`src/rtl/clock_domain_export_fifo.sv`:
```
// Source-side CDC exporter: queues words in a small FIFO and launches them one at a time
// over a four-phase or two-phase (toggle) valid/ack handshake to the destination domain.
module clock_domain_export_fifo #(
   parameter int unsigned SIZE        = 8,
   parameter int unsigned DEPTH       = 4,
   parameter int unsigned SYNC_STAGES = 2,
   parameter int unsigned TOGGLE      = 0
) (
   input  logic                   clk,
   input  logic                   rst,
   input  logic [SIZE-1:0]        data,
   input  logic                   stb,
   output logic                   busy,
   output logic [$clog2(DEPTH):0] level,
   output logic                   overflow,
   output logic                   sent,
   output logic [SIZE-1:0]        handshake_data,
   output logic                   handshake_valid,
   input  logic                   handshake_ack
);

   localparam int unsigned PtrW = $clog2(DEPTH);
   localparam int unsigned LvlW = PtrW + 1;

   typedef enum logic [1:0] {StIdle, StWaitAck, StWaitRelease} state_e;

   logic [SIZE-1:0]        r_mem [DEPTH];
   logic [PtrW-1:0]        r_wr_ptr;
   logic [PtrW-1:0]        r_rd_ptr;
   logic [LvlW-1:0]        r_level;
   logic                   r_overflow;
   logic [SYNC_STAGES-1:0] r_sync;
   state_e                 r_state;
   logic                   r_valid;
   logic [SIZE-1:0]        r_data;
   logic                   r_sent;

   logic                   w_full;
   logic                   w_push;
   logic                   w_pop;
   logic                   w_ack_s;
   state_e                 w_state_next;
   logic                   w_valid_d;
   logic [SIZE-1:0]        w_data_d;
   logic                   w_sent_d;

   // Full is decided on the registered level only, so a push at full is dropped even when
   // the launcher pops on the same edge.
   assign w_full = (r_level == LvlW'(DEPTH));
   assign w_push = stb && !w_full;

   always_ff @(posedge clk) begin
      if (rst) begin
         r_wr_ptr   <= '0;
         r_rd_ptr   <= '0;
         r_level    <= '0;
         r_overflow <= 1'b0;
      end else begin
         if (w_push) begin
            r_wr_ptr <= r_wr_ptr + PtrW'(1);
         end
         if (w_pop) begin
            r_rd_ptr <= r_rd_ptr + PtrW'(1);
         end
         case ({w_push, w_pop})
            2'b10:   r_level <= r_level + LvlW'(1);
            2'b01:   r_level <= r_level - LvlW'(1);
            default: r_level <= r_level;
         endcase
         r_overflow <= stb && w_full;
      end
   end

   always_ff @(posedge clk) begin
      if (w_push) begin
         r_mem[r_wr_ptr] <= data;
      end
   end

   always_ff @(posedge clk) begin
      if (rst) begin
         r_sync <= '0;
      end else begin
         r_sync <= {r_sync[SYNC_STAGES-2:0], handshake_ack};
      end
   end

   assign w_ack_s = r_sync[SYNC_STAGES-1];

   always_ff @(posedge clk) begin
      if (rst) begin
         r_state <= StIdle;
      end else begin
         r_state <= w_state_next;
      end
   end

   always_comb begin
      w_state_next = r_state;
      case (r_state)
         StIdle: begin
            if (r_level != '0) begin
               w_state_next = StWaitAck;
            end
         end
         StWaitAck: begin
            if (TOGGLE != 0) begin
               // Two-phase: the ack catching up with valid is the completion event.
               if (w_ack_s == r_valid) begin
                  w_state_next = StIdle;
               end
            end else if (w_ack_s) begin
               w_state_next = StWaitRelease;
            end
         end
         StWaitRelease: begin
            if (!w_ack_s) begin
               w_state_next = StIdle;
            end
         end
         default: w_state_next = StIdle;
      endcase
   end

   always_comb begin
      w_pop     = 1'b0;
      w_valid_d = r_valid;
      w_data_d  = r_data;
      w_sent_d  = 1'b0;
      case (r_state)
         StIdle: begin
            if (r_level != '0) begin
               w_pop     = 1'b1;
               w_data_d  = r_mem[r_rd_ptr];
               w_valid_d = (TOGGLE != 0) ? ~r_valid : 1'b1;
            end
         end
         StWaitAck: begin
            if (TOGGLE != 0) begin
               if (w_ack_s == r_valid) begin
                  w_sent_d = 1'b1;
               end
            end else if (w_ack_s) begin
               w_valid_d = 1'b0;
               w_sent_d  = 1'b1;
            end
         end
         default: begin
         end
      endcase
   end

   always_ff @(posedge clk) begin
      if (rst) begin
         r_valid <= 1'b0;
         r_data  <= '0;
         r_sent  <= 1'b0;
      end else begin
         r_valid <= w_valid_d;
         r_data  <= w_data_d;
         r_sent  <= w_sent_d;
      end
   end

   assign busy            = w_full;
   assign level           = r_level;
   assign overflow        = r_overflow;
   assign sent            = r_sent;
   assign handshake_data  = r_data;
   assign handshake_valid = r_valid;

endmodule

```
`config.mk`:
```
export PLATFORM = ihp-sg13g2
export DESIGN_NAME = clock_domain_export_fifo
export DESIGN_NICKNAME = d
export VERILOG_FILES = /design/src/rtl/clock_domain_export_fifo.sv
export SDC_FILE = /design/constraint.sdc
export NUM_CORES = 1
export LEC_CHECK = 0
export ABC_AREA = 1
export BUFFER_PORTS_ARGS = -buffer_cell sg13g2_buf_2
export CAP_MARGIN = 20
export CORE_UTILIZATION = 60
export CTS_BUF_LIST = sg13g2_buf_8
export DETAILED_ROUTE_END_ITERATION = 8
export PLACE_DENSITY_LB_ADDON = 0.05
export SLEW_MARGIN = 25
export SYNTH_ARGS = -nofsm -noshare
export SYNTH_HDL_FRONTEND = slang
export SYNTH_SLANG_ARGS = --single-unit
```
`constraint.sdc`:
```
create_clock -name clk -period 2.6 [get_ports clk]
set_input_delay 0.78 -clock clk [delete_from_list [all_inputs] [get_ports clk]]
set_output_delay 0.78 -clock clk [all_outputs]
set_load 0.005 [all_outputs]
```
# After elaboration in Yosys (flattened, before gate mapping)
# Memories as Yosys holds them, arrays and structs flattened. A register that Yosys moved wholly into a read port is not among the register bits.
# Index checks and enable logic that the tools add are counted.
[totals] register_bits=14 latch_bits=0 ram_bits=32 mem_bits_ro=0 in_bits=12 output_inout_bits=15 wordCells=46 n_memories=1
[op_classes] n_addsub=4 n_mul=0 div=0 magnitude_cmp=0 eq_ne=8 shift=0 muxes=13 bitwise_logic=1 n_reduce_logical=11
[memory_table] memory="r_mem" depth=4 width=8 read_ports=1 rd_ports_with_merged_regs=1 write_ports=1 line="27" text="logic [SIZE-1:0] r_mem [DEPTH];"
[op_table] op="2-to-1 mux 1 bit" n=7
[op_table] op="2-to-1 mux 2 bit" n=3
[op_table] op="!= test 2 bit, second input constant" n=3
[op_table] op="one-hot mux 2 bit (3 select lines)" n=1
[op_table] op="one-hot mux 3 bit (2 select lines)" n=1
[op_table] op="AND reduction 3 bit" n=2
[op_table] op="adder 2 x 1 -> 2 bit, second input constant" n=2
[op_table] op="== test 2 x 1 -> 1 bit, second input constant" n=2
[op_table] op="== test 2 bit, second input constant" n=2
[op_table] op="nonzero test 2 bit" n=2
[op_table] op="adder 3 x 1 -> 3 bit, second input constant" n=1
[op_table] op="== test 3 bit, second input constant" n=1
[op_table] op="nonzero test 3 bit" n=1
[op_table] op="subtractor 3 x 1 -> 3 bit, second input constant" n=1
[op_table] op="logical AND 1 bit" n=2
[op_table] op="logical NOT 2 bit" n=1
[op_table] op="one-hot mux 1 bit (2 select lines)" n=1
[op_table] op="AND reduction 2 bit" n=1
[op_table] op="OR reduction 2 bit" n=1
[op_table] op="logical NOT 1 bit" n=1
[op_table] op="NOT 1 bit" n=1

# Longest topological paths before layout
# Gate-level depths: netlist of run 1.
[logic_depth] ltp_word=5 mapped_depth=8 ltp_nobuf=8

# Worst setup path after synthesis of run 1
# OpenSTA, ideal clock, no wires.
[synth_path] kind="input-to-reg" startpoint="in stb" endpoint="mem r_mem[0][0]" setup_ps=126 arrival_time_ps=1284 required_ps=2474 slack_ps=1189 stages=6 n_path_buf=2 path_cell_list="inv_1 -> a21oi_1 -> nand3_1 -> buf_4 -> buf_8 -> o21ai_1"
[synth_via] elab_chain_cells=3
[synth_rtl] element="start, declared" line="12" text="input logic stb,"
[synth_rtl] element="logical AND 1 bit" line="50" text="assign w_push = stb && !w_full;"
[synth_rtl] element="2-to-1 mux 1 bit" line="75" text="if (w_push) begin"
[synth_rtl] element="2-to-1 mux 1 bit (implied by the code)" line="76" text="r_mem[r_wr_ptr] <= data;"
[synth_rtl] element="end, declared" line="27"
# No other way between the ends.

# Final worst setup path of run 1
[layout_path] startpoint="in stb" endpoint="mem r_mem[0][5]"
# Same word-level chain as after synthesis.

==> results.py, run 1 <==
metrics = {
    "route": {
        "routed_wl_um": 6610,
        "vias": 1829,
        "metal4_length_um": 72,
        "wire_per_inst_um": 18.4,
        "wl_metal2_um": 3530,
        "ant_nets": 0,
        "metal3_length_um": 3000,
        "drt_iter0_drc": 69,
        "via_per_inst": 5.09,
        "drc": 0,
        "firstDrtPassIters": 4,
        "top_layer": "Metal4",
    },
    "layout": {
        "layout-drive-gt1-share": 0.125,
        "seqCellArea_um2": 2650,
        "area_growth_pct": 17.5,
        "final_cell_area_um2": 5330,
        "fillers": 343,
        "nets": 371,
        "num_antenna_cells": 0,
        "multi_input_area_um2": 1550,
    },
    "timing": {
        "drv_slew": 0,
        "fin_crit_sh": 0.594,
        "tightest_slew_ns": 0.224,
        "slew_headroom": 0.911,
        "drv_fanout": 0,
        "rsz0062_at_grt": "no",
        "fmax_mhz": 648,
        "clock_skew_ns": 0.00140,
        "hold_violations": 0,
        "period_minus_slack_ns": 1.54,
        "setup_tns_ns": 0,
        "setup_viol": 0,
    },
    "synth": {
        "ys_seq_area_frac": 0.584,
        "syn_area_um2": 4530,
        "yosys-top-cells-area": "dfrbpq_1 58%, o21ai_1 8.4%, nand2_1 7.2%",
        "synth-xor-area-share": 0.00320,
        "yosys_warnings": 1,
        "synth_compound_area_frac": 0.154,
        "synth_top_area_share": 0.584,
        "yosys.area_share.simple": 0.153,
        "syn_area_per_cell_um2": 17.1,
        "synthCells": 265,
        "synthMuxAreaShare": 0.0320,
        "yosysTopAreaCell": "dfrbpq_1",
        "synth_cell_types": 23,
        "ys_ff_latch": 54,
        "synth_comb_area_leader": "compound AO/OA/AOI/OAI gates",
    },
    "floorplanning": {
        "initial_utilization": 0.631,
        "rows": 22,
        "chipWidth_um": 122,
        "dieArea_um2": 14900,
        "coreArea_um2": 7190,
        "die-height_um": 122,
        "num_tap_cells": 0,
        "io-pin-count": 27,
    },
    "place": {
        "dp_hpwl_um": 5230,
        "place_congestion": 0.455,
        "port_buffers": 26,
        "placed_cell_area_um2": 5100,
    },
    "grt": {
        "grt_usage": 0.0653,
        "grt_pass1_vias": 1920,
        "grt_max_degree": 9,
        "grt_pass1_wl_um": 10700,
        "antenna_found_initial": 0,
        "grt_overflow": 0,
    },
    "setup_path": {
        "cp_slowest_cell": "nand3_1",
        "criticalPathCategory": "in2reg",
        "startpoint": "stb",
        "max_stage_delay_ns": 0.25,
        "crit_fanout": 7,
        "reg2reg_from": "level[0]$_SDFFE_PP0P_",
        "cp.depth": 6,
        "crit_chain": "buf_2, inv_1, a21oi_1, nand3_1, buf_1, o21ai_1",
        "cp.arrival_ns": 1.59,
        "required_ns": 2.64,
        "cp.buffers_inverters": 3,
        "cp_top_family": "buffers and inverters",
        "critPathLaunchType": "primary input",
        "endpoint_kind": "flop",
        "reg2reg_depth": 9,
    },
    "pwr": {
        "seq_power_share": 0.604,
        "p_int_mw": 1.98,
        "p_leak_nw": 141,
        "p_comb_frac": 0.222,
        "power_density_nw_per_um2": 486,
        "peakVddDrop_mv": 9.91,
        "switching_share": 0.235,
        "p_sw_mw": 0.608,
        "power_mw": 2.59,
        "clkPwrFrac": 0.173,
    },
    "cts": {
        "cts_resized": 0,
        "clockBufferDepth": 2,
        "clk_pin_slew_ns": 0.03,
        "cts_setup_buffers": 0,
        "htreeDepth": 3,
        "cts_sinks": 54,
        "cts_root_buffer": "buf_8",
        "holdBufCountCts": 0,
        "cts_tree": "done",
        "cts-buffers-inserted": 9,
        "insertion_delay_ns": 0.17,
    },
    "status": {
        "outcome": "complete, no violations",
    },
    "job": {
        "maxCapViolCount": 0,
    },
    "hold_path": {
        "holdPathStages": 1,
        "min_from": "r_sync[0]$_SDFF_PP0_",
        "hp-class": "reg2reg",
    },
}
-- final timing paths --
kind | slack (ns) | end
worst min-delay path | 0.26 | r_sync[1]$_SDFF_PP0_
worst min register to register | 0.26 | r_sync[1]$_SDFF_PP0_
worst max register to register | 1.36 | r_mem[3][1]$_DFFE_PP_
worst max-delay path | 1.06 | r_mem[0][5]$_DFFE_PP_
-- routing by layer --
metal,vias up,GRT usage
Metal1,1053,-
Metal3,16,0.107
Metal5,-,0
Metal4,0,0
Metal2,760,0.160
-- area by class of cell --
cell class / instances / area share
Inverter: 28 / 0.0286
Tie cell: 54 / 0.0736
Clock inverter: 2 / 0.00204
Sequential cell: 54 / 0.497
Timing Repair Buffer: 43 / 0.0674
Multi-Input combinational cell: 169 / 0.292
Clock buffer: 9 / 0.0399
-- power by group through the flow --
stage | Clock, mW | Combinational, mW | Sequential, mW
2_1_floorplan | 0 | 0.430 | 1.55
3_3_place_gp | 0 | 0.564 | 1.57
3_5_place_dp | 0 | 0.582 | 1.58
4_1_cts | 0.458 | 0.584 | 1.57
5_1_grt | 0.488 | 0.656 | 1.59
6_report | 0.448 | 0.576 | 1.56
-- flip-flops by register name (all words and copies together) (netlist names) --
signal           cells
r_mem               32
handshake_data       8
level                3
r_rd_ptr             2
r_state              2
r_sync               2
r_wr_ptr             2
handshake_valid      1
overflow             1
sent                 1
-- per-stage QoR --
stage | setup slack (ns) | util | std cells | hold WS (ns)
2_1_floorplan | 1.19 | - | 318 | 0.246
4_1_cts | 1.04 | 0.741 | 359 | 0.263
5_1_grt | 0.935 | 0.741 | 359 | 0.274
6_report | 1.06 | 0.741 | 359 | 0.260
3_5_place_dp | 0.863 | 0.710 | 348 | 0.254
3_3_place_gp | 0.906 | 0.710 | 348 | 0.247
-- synth_stat cells --
| library cell | n |
|---|---|
| a21oi_2 | 1 |
| nand3_1 | 5 |
| buf_1 | 3 |
| buf_4 | 3 |
| and2_1 | 1 |
| xnor2_1 | 1 |
| buf_2 | 4 |
| mux2_1 | 8 |
| nand2_1 | 45 |
| and3_1 | 1 |
| inv_1 | 28 |
| nand2_2 | 6 |
| a21oi_1 | 24 |
| a22oi_1 | 8 |
| buf_8 | 3 |
| nor2b_1 | 2 |
| o21ai_1 | 42 |
| tiehi | 1 |
| dfrbpq_1 | 54 |
| nor3_1 | 4 |
| nor2_1 | 8 |
| nor2_2 | 3 |
| nand2b_1 | 10 |
-- cell families after synthesis --
| logic type | Yosys count |
|---|---|
| simple gates | 85 |
| compound gates | 75 |
| flops | 54 |
| buf+inv | 41 |
| mux | 8 |
| xor+xnor | 1 |
| other cells | 1 |
-- placed cells by master (no fill, tap or decap) --
master	n
dfrbpq_1	54
tiehi	54
nand2_1	45
o21ai_1	42
inv_1	30
buf_2	26
a21oi_1	24
buf_1	17
nand2b_1	10
buf_8	9
mux2_1	8
a22oi_1	8
nor2_1	8
nand2_2	6
nand3_1	5
nor3_1	4
nor2_2	3
nor2b_1	2
a21oi_2	1
xnor2_1	1
and3_1	1
and2_1	1
No activity file was read; power rests on OpenSTA's default activity.
==> run 2: changes to the inputs <==
- CORE_UTILIZATION: 60 -> 59
- clock period: 2.6 -> 1.5 ns (I/O delays scaled with it)
==> results.py, run 2 (synthesized netlist as in run 1, its figures left out) <==
metrics = {
    "status": {
        "outcome": "complete, no violations",
    },
    "floorplanning": {
        "dieArea_um2": 15000,
        "num_tap_cells": 0,
        "initial_utilization": 0.624,
        "die-height_um": 123,
        "coreArea_um2": 7260,
        "chipWidth_um": 123,
        "rows": 22,
        "io-pin-count": 27,
    },
    "cts": {
        "insertion_delay_ns": 0.17,
        "cts_setup_buffers": 0,
        "htreeDepth": 3,
        "cts_root_buffer": "buf_8",
        "cts-buffers-inserted": 9,
        "cts_resized": 0,
        "cts_sinks": 54,
        "cts_tree": "done",
        "clk_pin_slew_ns": 0.03,
        "clockBufferDepth": 2,
        "holdBufCountCts": 0,
    },
    "setup_path": {
        "reg2reg_from": "level[1]$_SDFFE_PP0P_",
        "reg2reg_depth": 7,
        "criticalPathCategory": "reg2out",
        "reg2reg_to": "r_mem[3][2]$_DFFE_PP_",
        "r2r_setup_slack_ns": 0.35,
        "crit_fanout": 6,
        "required_ns": 1.05,
        "cp.arrival_ns": 0.73,
        "startpoint": "level[1]$_SDFFE_PP0P_",
        "endpoint_kind": "output pin",
        "critPathLaunchType": "flop",
    },
    "route": {
        "routed_wl_um": 6950,
        "via_per_inst": 5.27,
        "drc": 0,
        "wire_per_inst_um": 19.3,
        "vias": 1903,
        "ant_nets": 0,
        "metal4_length_um": 78,
        "drt_iter0_drc": 90,
        "wl_metal2_um": 3840,
        "firstDrtPassIters": 4,
        "metal3_length_um": 3040,
    },
    "pwr": {
        "p_leak_nw": 151,
        "peakVddDrop_mv": 10.1,
        "power_density_nw_per_um2": 844,
    },
    "timing": {
        "clock_skew_ns": 0.00236,
        "period_minus_slack_ns": 1.18,
        "fin_crit_sh": 0.790,
        "holdWs_ns": 0.259,
        "drv_slew": 0,
        "hold_violations": 0,
        "setup_viol": 0,
        "rsz0062_at_grt": "no",
        "fmax_mhz": 844,
        "drv_fanout": 0,
        "setup_tns_ns": 0,
        "slew_headroom": 0.917,
        "tightest_slew_ns": 0.208,
    },
    "layout": {
        "fin_util": 0.735,
        "area_growth_pct": 17.9,
        "nets": 373,
        "final_cell_area_um2": 5340,
        "largest_register_ffs": 32,
        "layout-drive-gt1-share": 0.125,
        "top_register": "r_mem",
        "num_antenna_cells": 0,
        "mostFrequentLayoutCells": "54 x dfrbpq_1, 54 x tiehi, 45 x nand2_1",
    },
    "place": {
        "dp_hpwl_um": 5340,
        "placed_cell_area_um2": 5120,
        "place_congestion": 0.482,
        "port_buffers": 26,
    },
    "job": {
        "maxCapViolCount": 0,
    },
    "grt": {
        "grt_max_degree": 9,
        "grt_usage": 0.0653,
        "antenna_found_initial": 0,
        "grt_pass1_wl_um": 11200,
        "grt_pass1_vias": 1924,
        "grt_overflow": 0,
    },
    "hold_path": {
        "hp-class": "reg2reg",
        "holdPathEnd": "r_sync[1]$_SDFF_PP0_",
        "holdPathStages": 1,
        "min_from": "r_sync[0]$_SDFF_PP0_",
    },
}
-- run 2: changes by cell type in the layout (fill, tap and decap cells not counted) --
| cell | before | now |
|---|---|---|
| buf_1 | 17 | 19 |
-- run 2: cell type report --
cell class / count / area (um2)
clock buffer: 9 / 212
inverter: 28 / 152
fill: 322 / 1920
timing repair buffer: 45 / 374
tie: 54 / 392
clock inverter: 2 / 10.9
multi-input combinational: 169 / 1550
sequential: 54 / 2650
-- run 2: layer usage --
layer   up-vias  part of all wire  global-route usage
Metal1     1053                 -                   -
Metal5        -                 0                   0
Metal2      832              0.55               0.168
Metal3       18              0.44               0.102
Metal4        0             0.011                   0
-- run 2: worst max path at each step --
stage                                 end  cells past startpoint  slack, ns
finish                               busy                      4       0.32
global route                         busy                      4       0.25
CTS                                  busy                      4       0.30
detailed placement  r_mem[0][0]$_DFFE_PP_                      6       0.23
global placement    r_mem[0][7]$_DFFE_PP_                      6       0.26
floorplan           r_mem[0][0]$_DFFE_PP_                      6       0.42
-- run 2: worst max-delay path: stages (launching register included) --
cell and delay [ns]:
dfrbpq_1 0.21, nor2_2 0.15, nand2_2 0.10, inv_1 0.04
buf_2 0.07
-- run 2: report_power, final --
group	switching, mW	internal [mW]
sequential	0.163	2.55
clock	0.329	0.445
combinational	0.579	0.442
-- run 2: through the flow --
stage	std cells	worst slack (ns)	power [mW]
after floorplan	318	0.419	3.43
after global placement	350	0.260	3.71
after detailed placement	350	0.227	3.75
after CTS	361	0.302	4.54
after global routing	361	0.245	4.74
final	361	0.315	4.51
==> run 3: changes to the inputs <==
- CORE_UTILIZATION: 59 -> 53
- clock period: 1.5 -> 1.07 ns (I/O delays scaled with it)
==> results.py, run 3 (synthesized netlist as in run 1, its figures left out) <==
metrics = {
    "setup_path": {
        "endpoint_kind": "output pin",
        "r2r_setup_slack_ns": 0.09,
        "required_ns": 0.75,
        "reg2reg_from": "level[0]$_SDFFE_PP0P_",
        "reg2reg_depth": 9,
        "crit_fanout": 5,
        "crit_chain": "nor2_2, nand2_2, inv_1, buf_2",
        "reg2reg_to": "level[2]$_SDFFE_PP0P_",
        "max_stage_delay_ns": 0.20,
        "cp_top_family": "flip-flops",
        "cp_slowest_cell": "dfrbpq_2",
        "cp.arrival_ns": 0.68,
        "critPathLaunchType": "flop",
        "cp.buffers_inverters": 2,
        "criticalPathCategory": "reg2out",
    },
    "route": {
        "ant_nets": 0,
        "wl_metal2_um": 3960,
        "routed_wl_um": 7060,
        "wire_per_inst_um": 19.0,
        "drc": 0,
        "via_per_inst": 5.25,
        "top_layer": "Metal4",
        "drt_iter0_drc": 84,
        "vias": 1949,
        "metal4_length_um": 55,
        "metal3_length_um": 3040,
        "firstDrtPassIters": 4,
    },
    "grt": {
        "grt_usage": 0.0633,
        "grt_pass1_vias": 2011,
        "grt_pass1_wl_um": 11500,
        "grt_overflow": 0,
        "antenna_found_initial": 0,
        "grt_max_degree": 9,
    },
    "timing": {
        "fin_crit_sh": 0.932,
        "holdWs_ns": 0.261,
        "tightest_slew_ns": 0.185,
        "clock_skew_ns": 0.00317,
        "drv_fanout": 0,
        "hold_violations": 0,
        "rsz0062_at_grt": "no",
        "fmax_mhz": 1000,
        "drv_slew": 0,
        "setup_viol": 0,
        "finalWorstSetupSlack_ns": 0.0723,
        "slew_headroom": 0.926,
        "period_minus_slack_ns": 0.998,
    },
    "layout": {
        "area_growth_pct": 20.6,
        "layout-drive-gt1-share": 0.156,
        "top_register": "r_mem",
        "nets": 383,
        "largest_register_ffs": 32,
        "num_antenna_cells": 0,
        "mostFrequentLayoutCells": "54 x tiehi, 52 x dfrbpq_1, 45 x nand2_1",
        "fillers": 468,
        "layout_commonest_cell": "tiehi",
    },
    "floorplanning": {
        "die-height_um": 127,
        "num_tap_cells": 0,
        "io-pin-count": 27,
        "coreArea_um2": 8360,
        "dieArea_um2": 16200,
        "rows": 24,
        "chipWidth_um": 127,
        "initial_utilization": 0.542,
    },
    "place": {
        "dp_hpwl_um": 5410,
        "place_ws_ns": -0.0280,
        "place_congestion": 0.454,
        "port_buffers": 26,
    },
    "cts": {
        "cts_tree": "done",
        "insertion_delay_ns": 0.17,
        "cts_root_buffer": "buf_8",
        "htreeDepth": 3,
        "cts_sinks": 54,
        "holdBufCountCts": 0,
        "clockBufferDepth": 2,
        "clk_pin_slew_ns": 0.03,
        "cts-buffers-inserted": 9,
    },
    "hold_path": {
        "holdPathStages": 1,
        "hp-class": "reg2reg",
        "min_from": "r_sync[0]$_SDFF_PP0_",
        "holdPathEnd": "r_sync[1]$_SDFF_PP0_",
    },
    "job": {
        "maxCapViolCount": 0,
    },
    "status": {
        "outcome": "complete, no violations",
    },
    "pwr": {
        "peakVddDrop_mv": 17.4,
        "p_leak_nw": 200,
        "power_density_nw_per_um2": 1170,
    },
}
-- run 3: cell count changes in the layout (fill, tap and decap cells not counted), sizes merged --
cell	previous run	this run
buf	54	64
-- run 3: worst max-delay path by stage --
stage                           from                    end  slack, ns  depth (start not counted)
6_report       level[0]$_SDFFE_PP0P_                   busy       0.07                          4
3_3_place_gp                     stb  level[2]$_SDFFE_PP0P_      0.007                          9
5_1_grt        level[0]$_SDFFE_PP0P_                   busy      0.006                          4
3_5_place_dp                     stb  r_mem[2][3]$_DFFE_PP_      -0.03                          6
4_1_cts        level[1]$_SDFFE_PP0P_                   busy       0.03                          4
2_1_floorplan                    stb  r_mem[0][0]$_DFFE_PP_       0.12                          6
-- run 3: final cells by class --
class | count | area, um2 | share of cell area
Sequential cell | 54 | 2650 | 0.485
Multi-Input combinational cell | 169 | 1550 | 0.285
Timing Repair Buffer | 55 | 494 | 0.0903
Tie cell | 54 | 392 | 0.0717
Clock buffer | 9 | 212 | 0.0388
Inverter | 28 | 152 | 0.0279
Clock inverter | 2 | 10.9 | 0.00199
-- run 3: metrics by stage --
step | TNS [ns] | total power [mW] | util | instances | cell area [um2]
2_1_floorplan | 0 | 4.80 | - | 318 | 4920
3_3_place_gp | 0 | 5.26 | 0.622 | 355 | 5200
3_5_place_dp | -0.110 | 5.30 | 0.622 | 355 | 5200
4_1_cts | 0 | 6.44 | 0.650 | 368 | 5440
5_1_grt | 0 | 6.78 | 0.654 | 371 | 5460
6_report | 0 | 6.42 | 0.654 | 371 | 5460
-- run 3: worst reg2reg max path: cells and delay by family, from the launching register on --
kind / cells / stage delay (ns)
flops: 1 / 0.20
buf+inv: 1 / 0.10
simple gates: 8 / 0.57
-- run 3: report_power, final --
| group | switching [mW] | total, mW | internal (mW) |
|---|---|---|---|
| logic | 0.830 | 1.52 | 0.686 |
| registers | 0.222 | 3.80 | 3.58 |
| clock network | 0.472 | 1.10 | 0.625 |
| total | 1.52 | 6.42 | 4.89 |
-- run 3: per-layer routing --
metal / GRT usage / vias up
Metal1: - / 1073
Metal4: 0 / 0
Metal3: 0.0979 / 16
Metal5: 0 / -
Metal2: 0.163 / 860
-- run 3: what timing repair did --
item / 4_1_cts / 5_1_grt
setup endpoints to repair: 1 / 12
setup buffers: 2 / 3
resized for setup: 0 / 3
pin swaps: 1 / 1
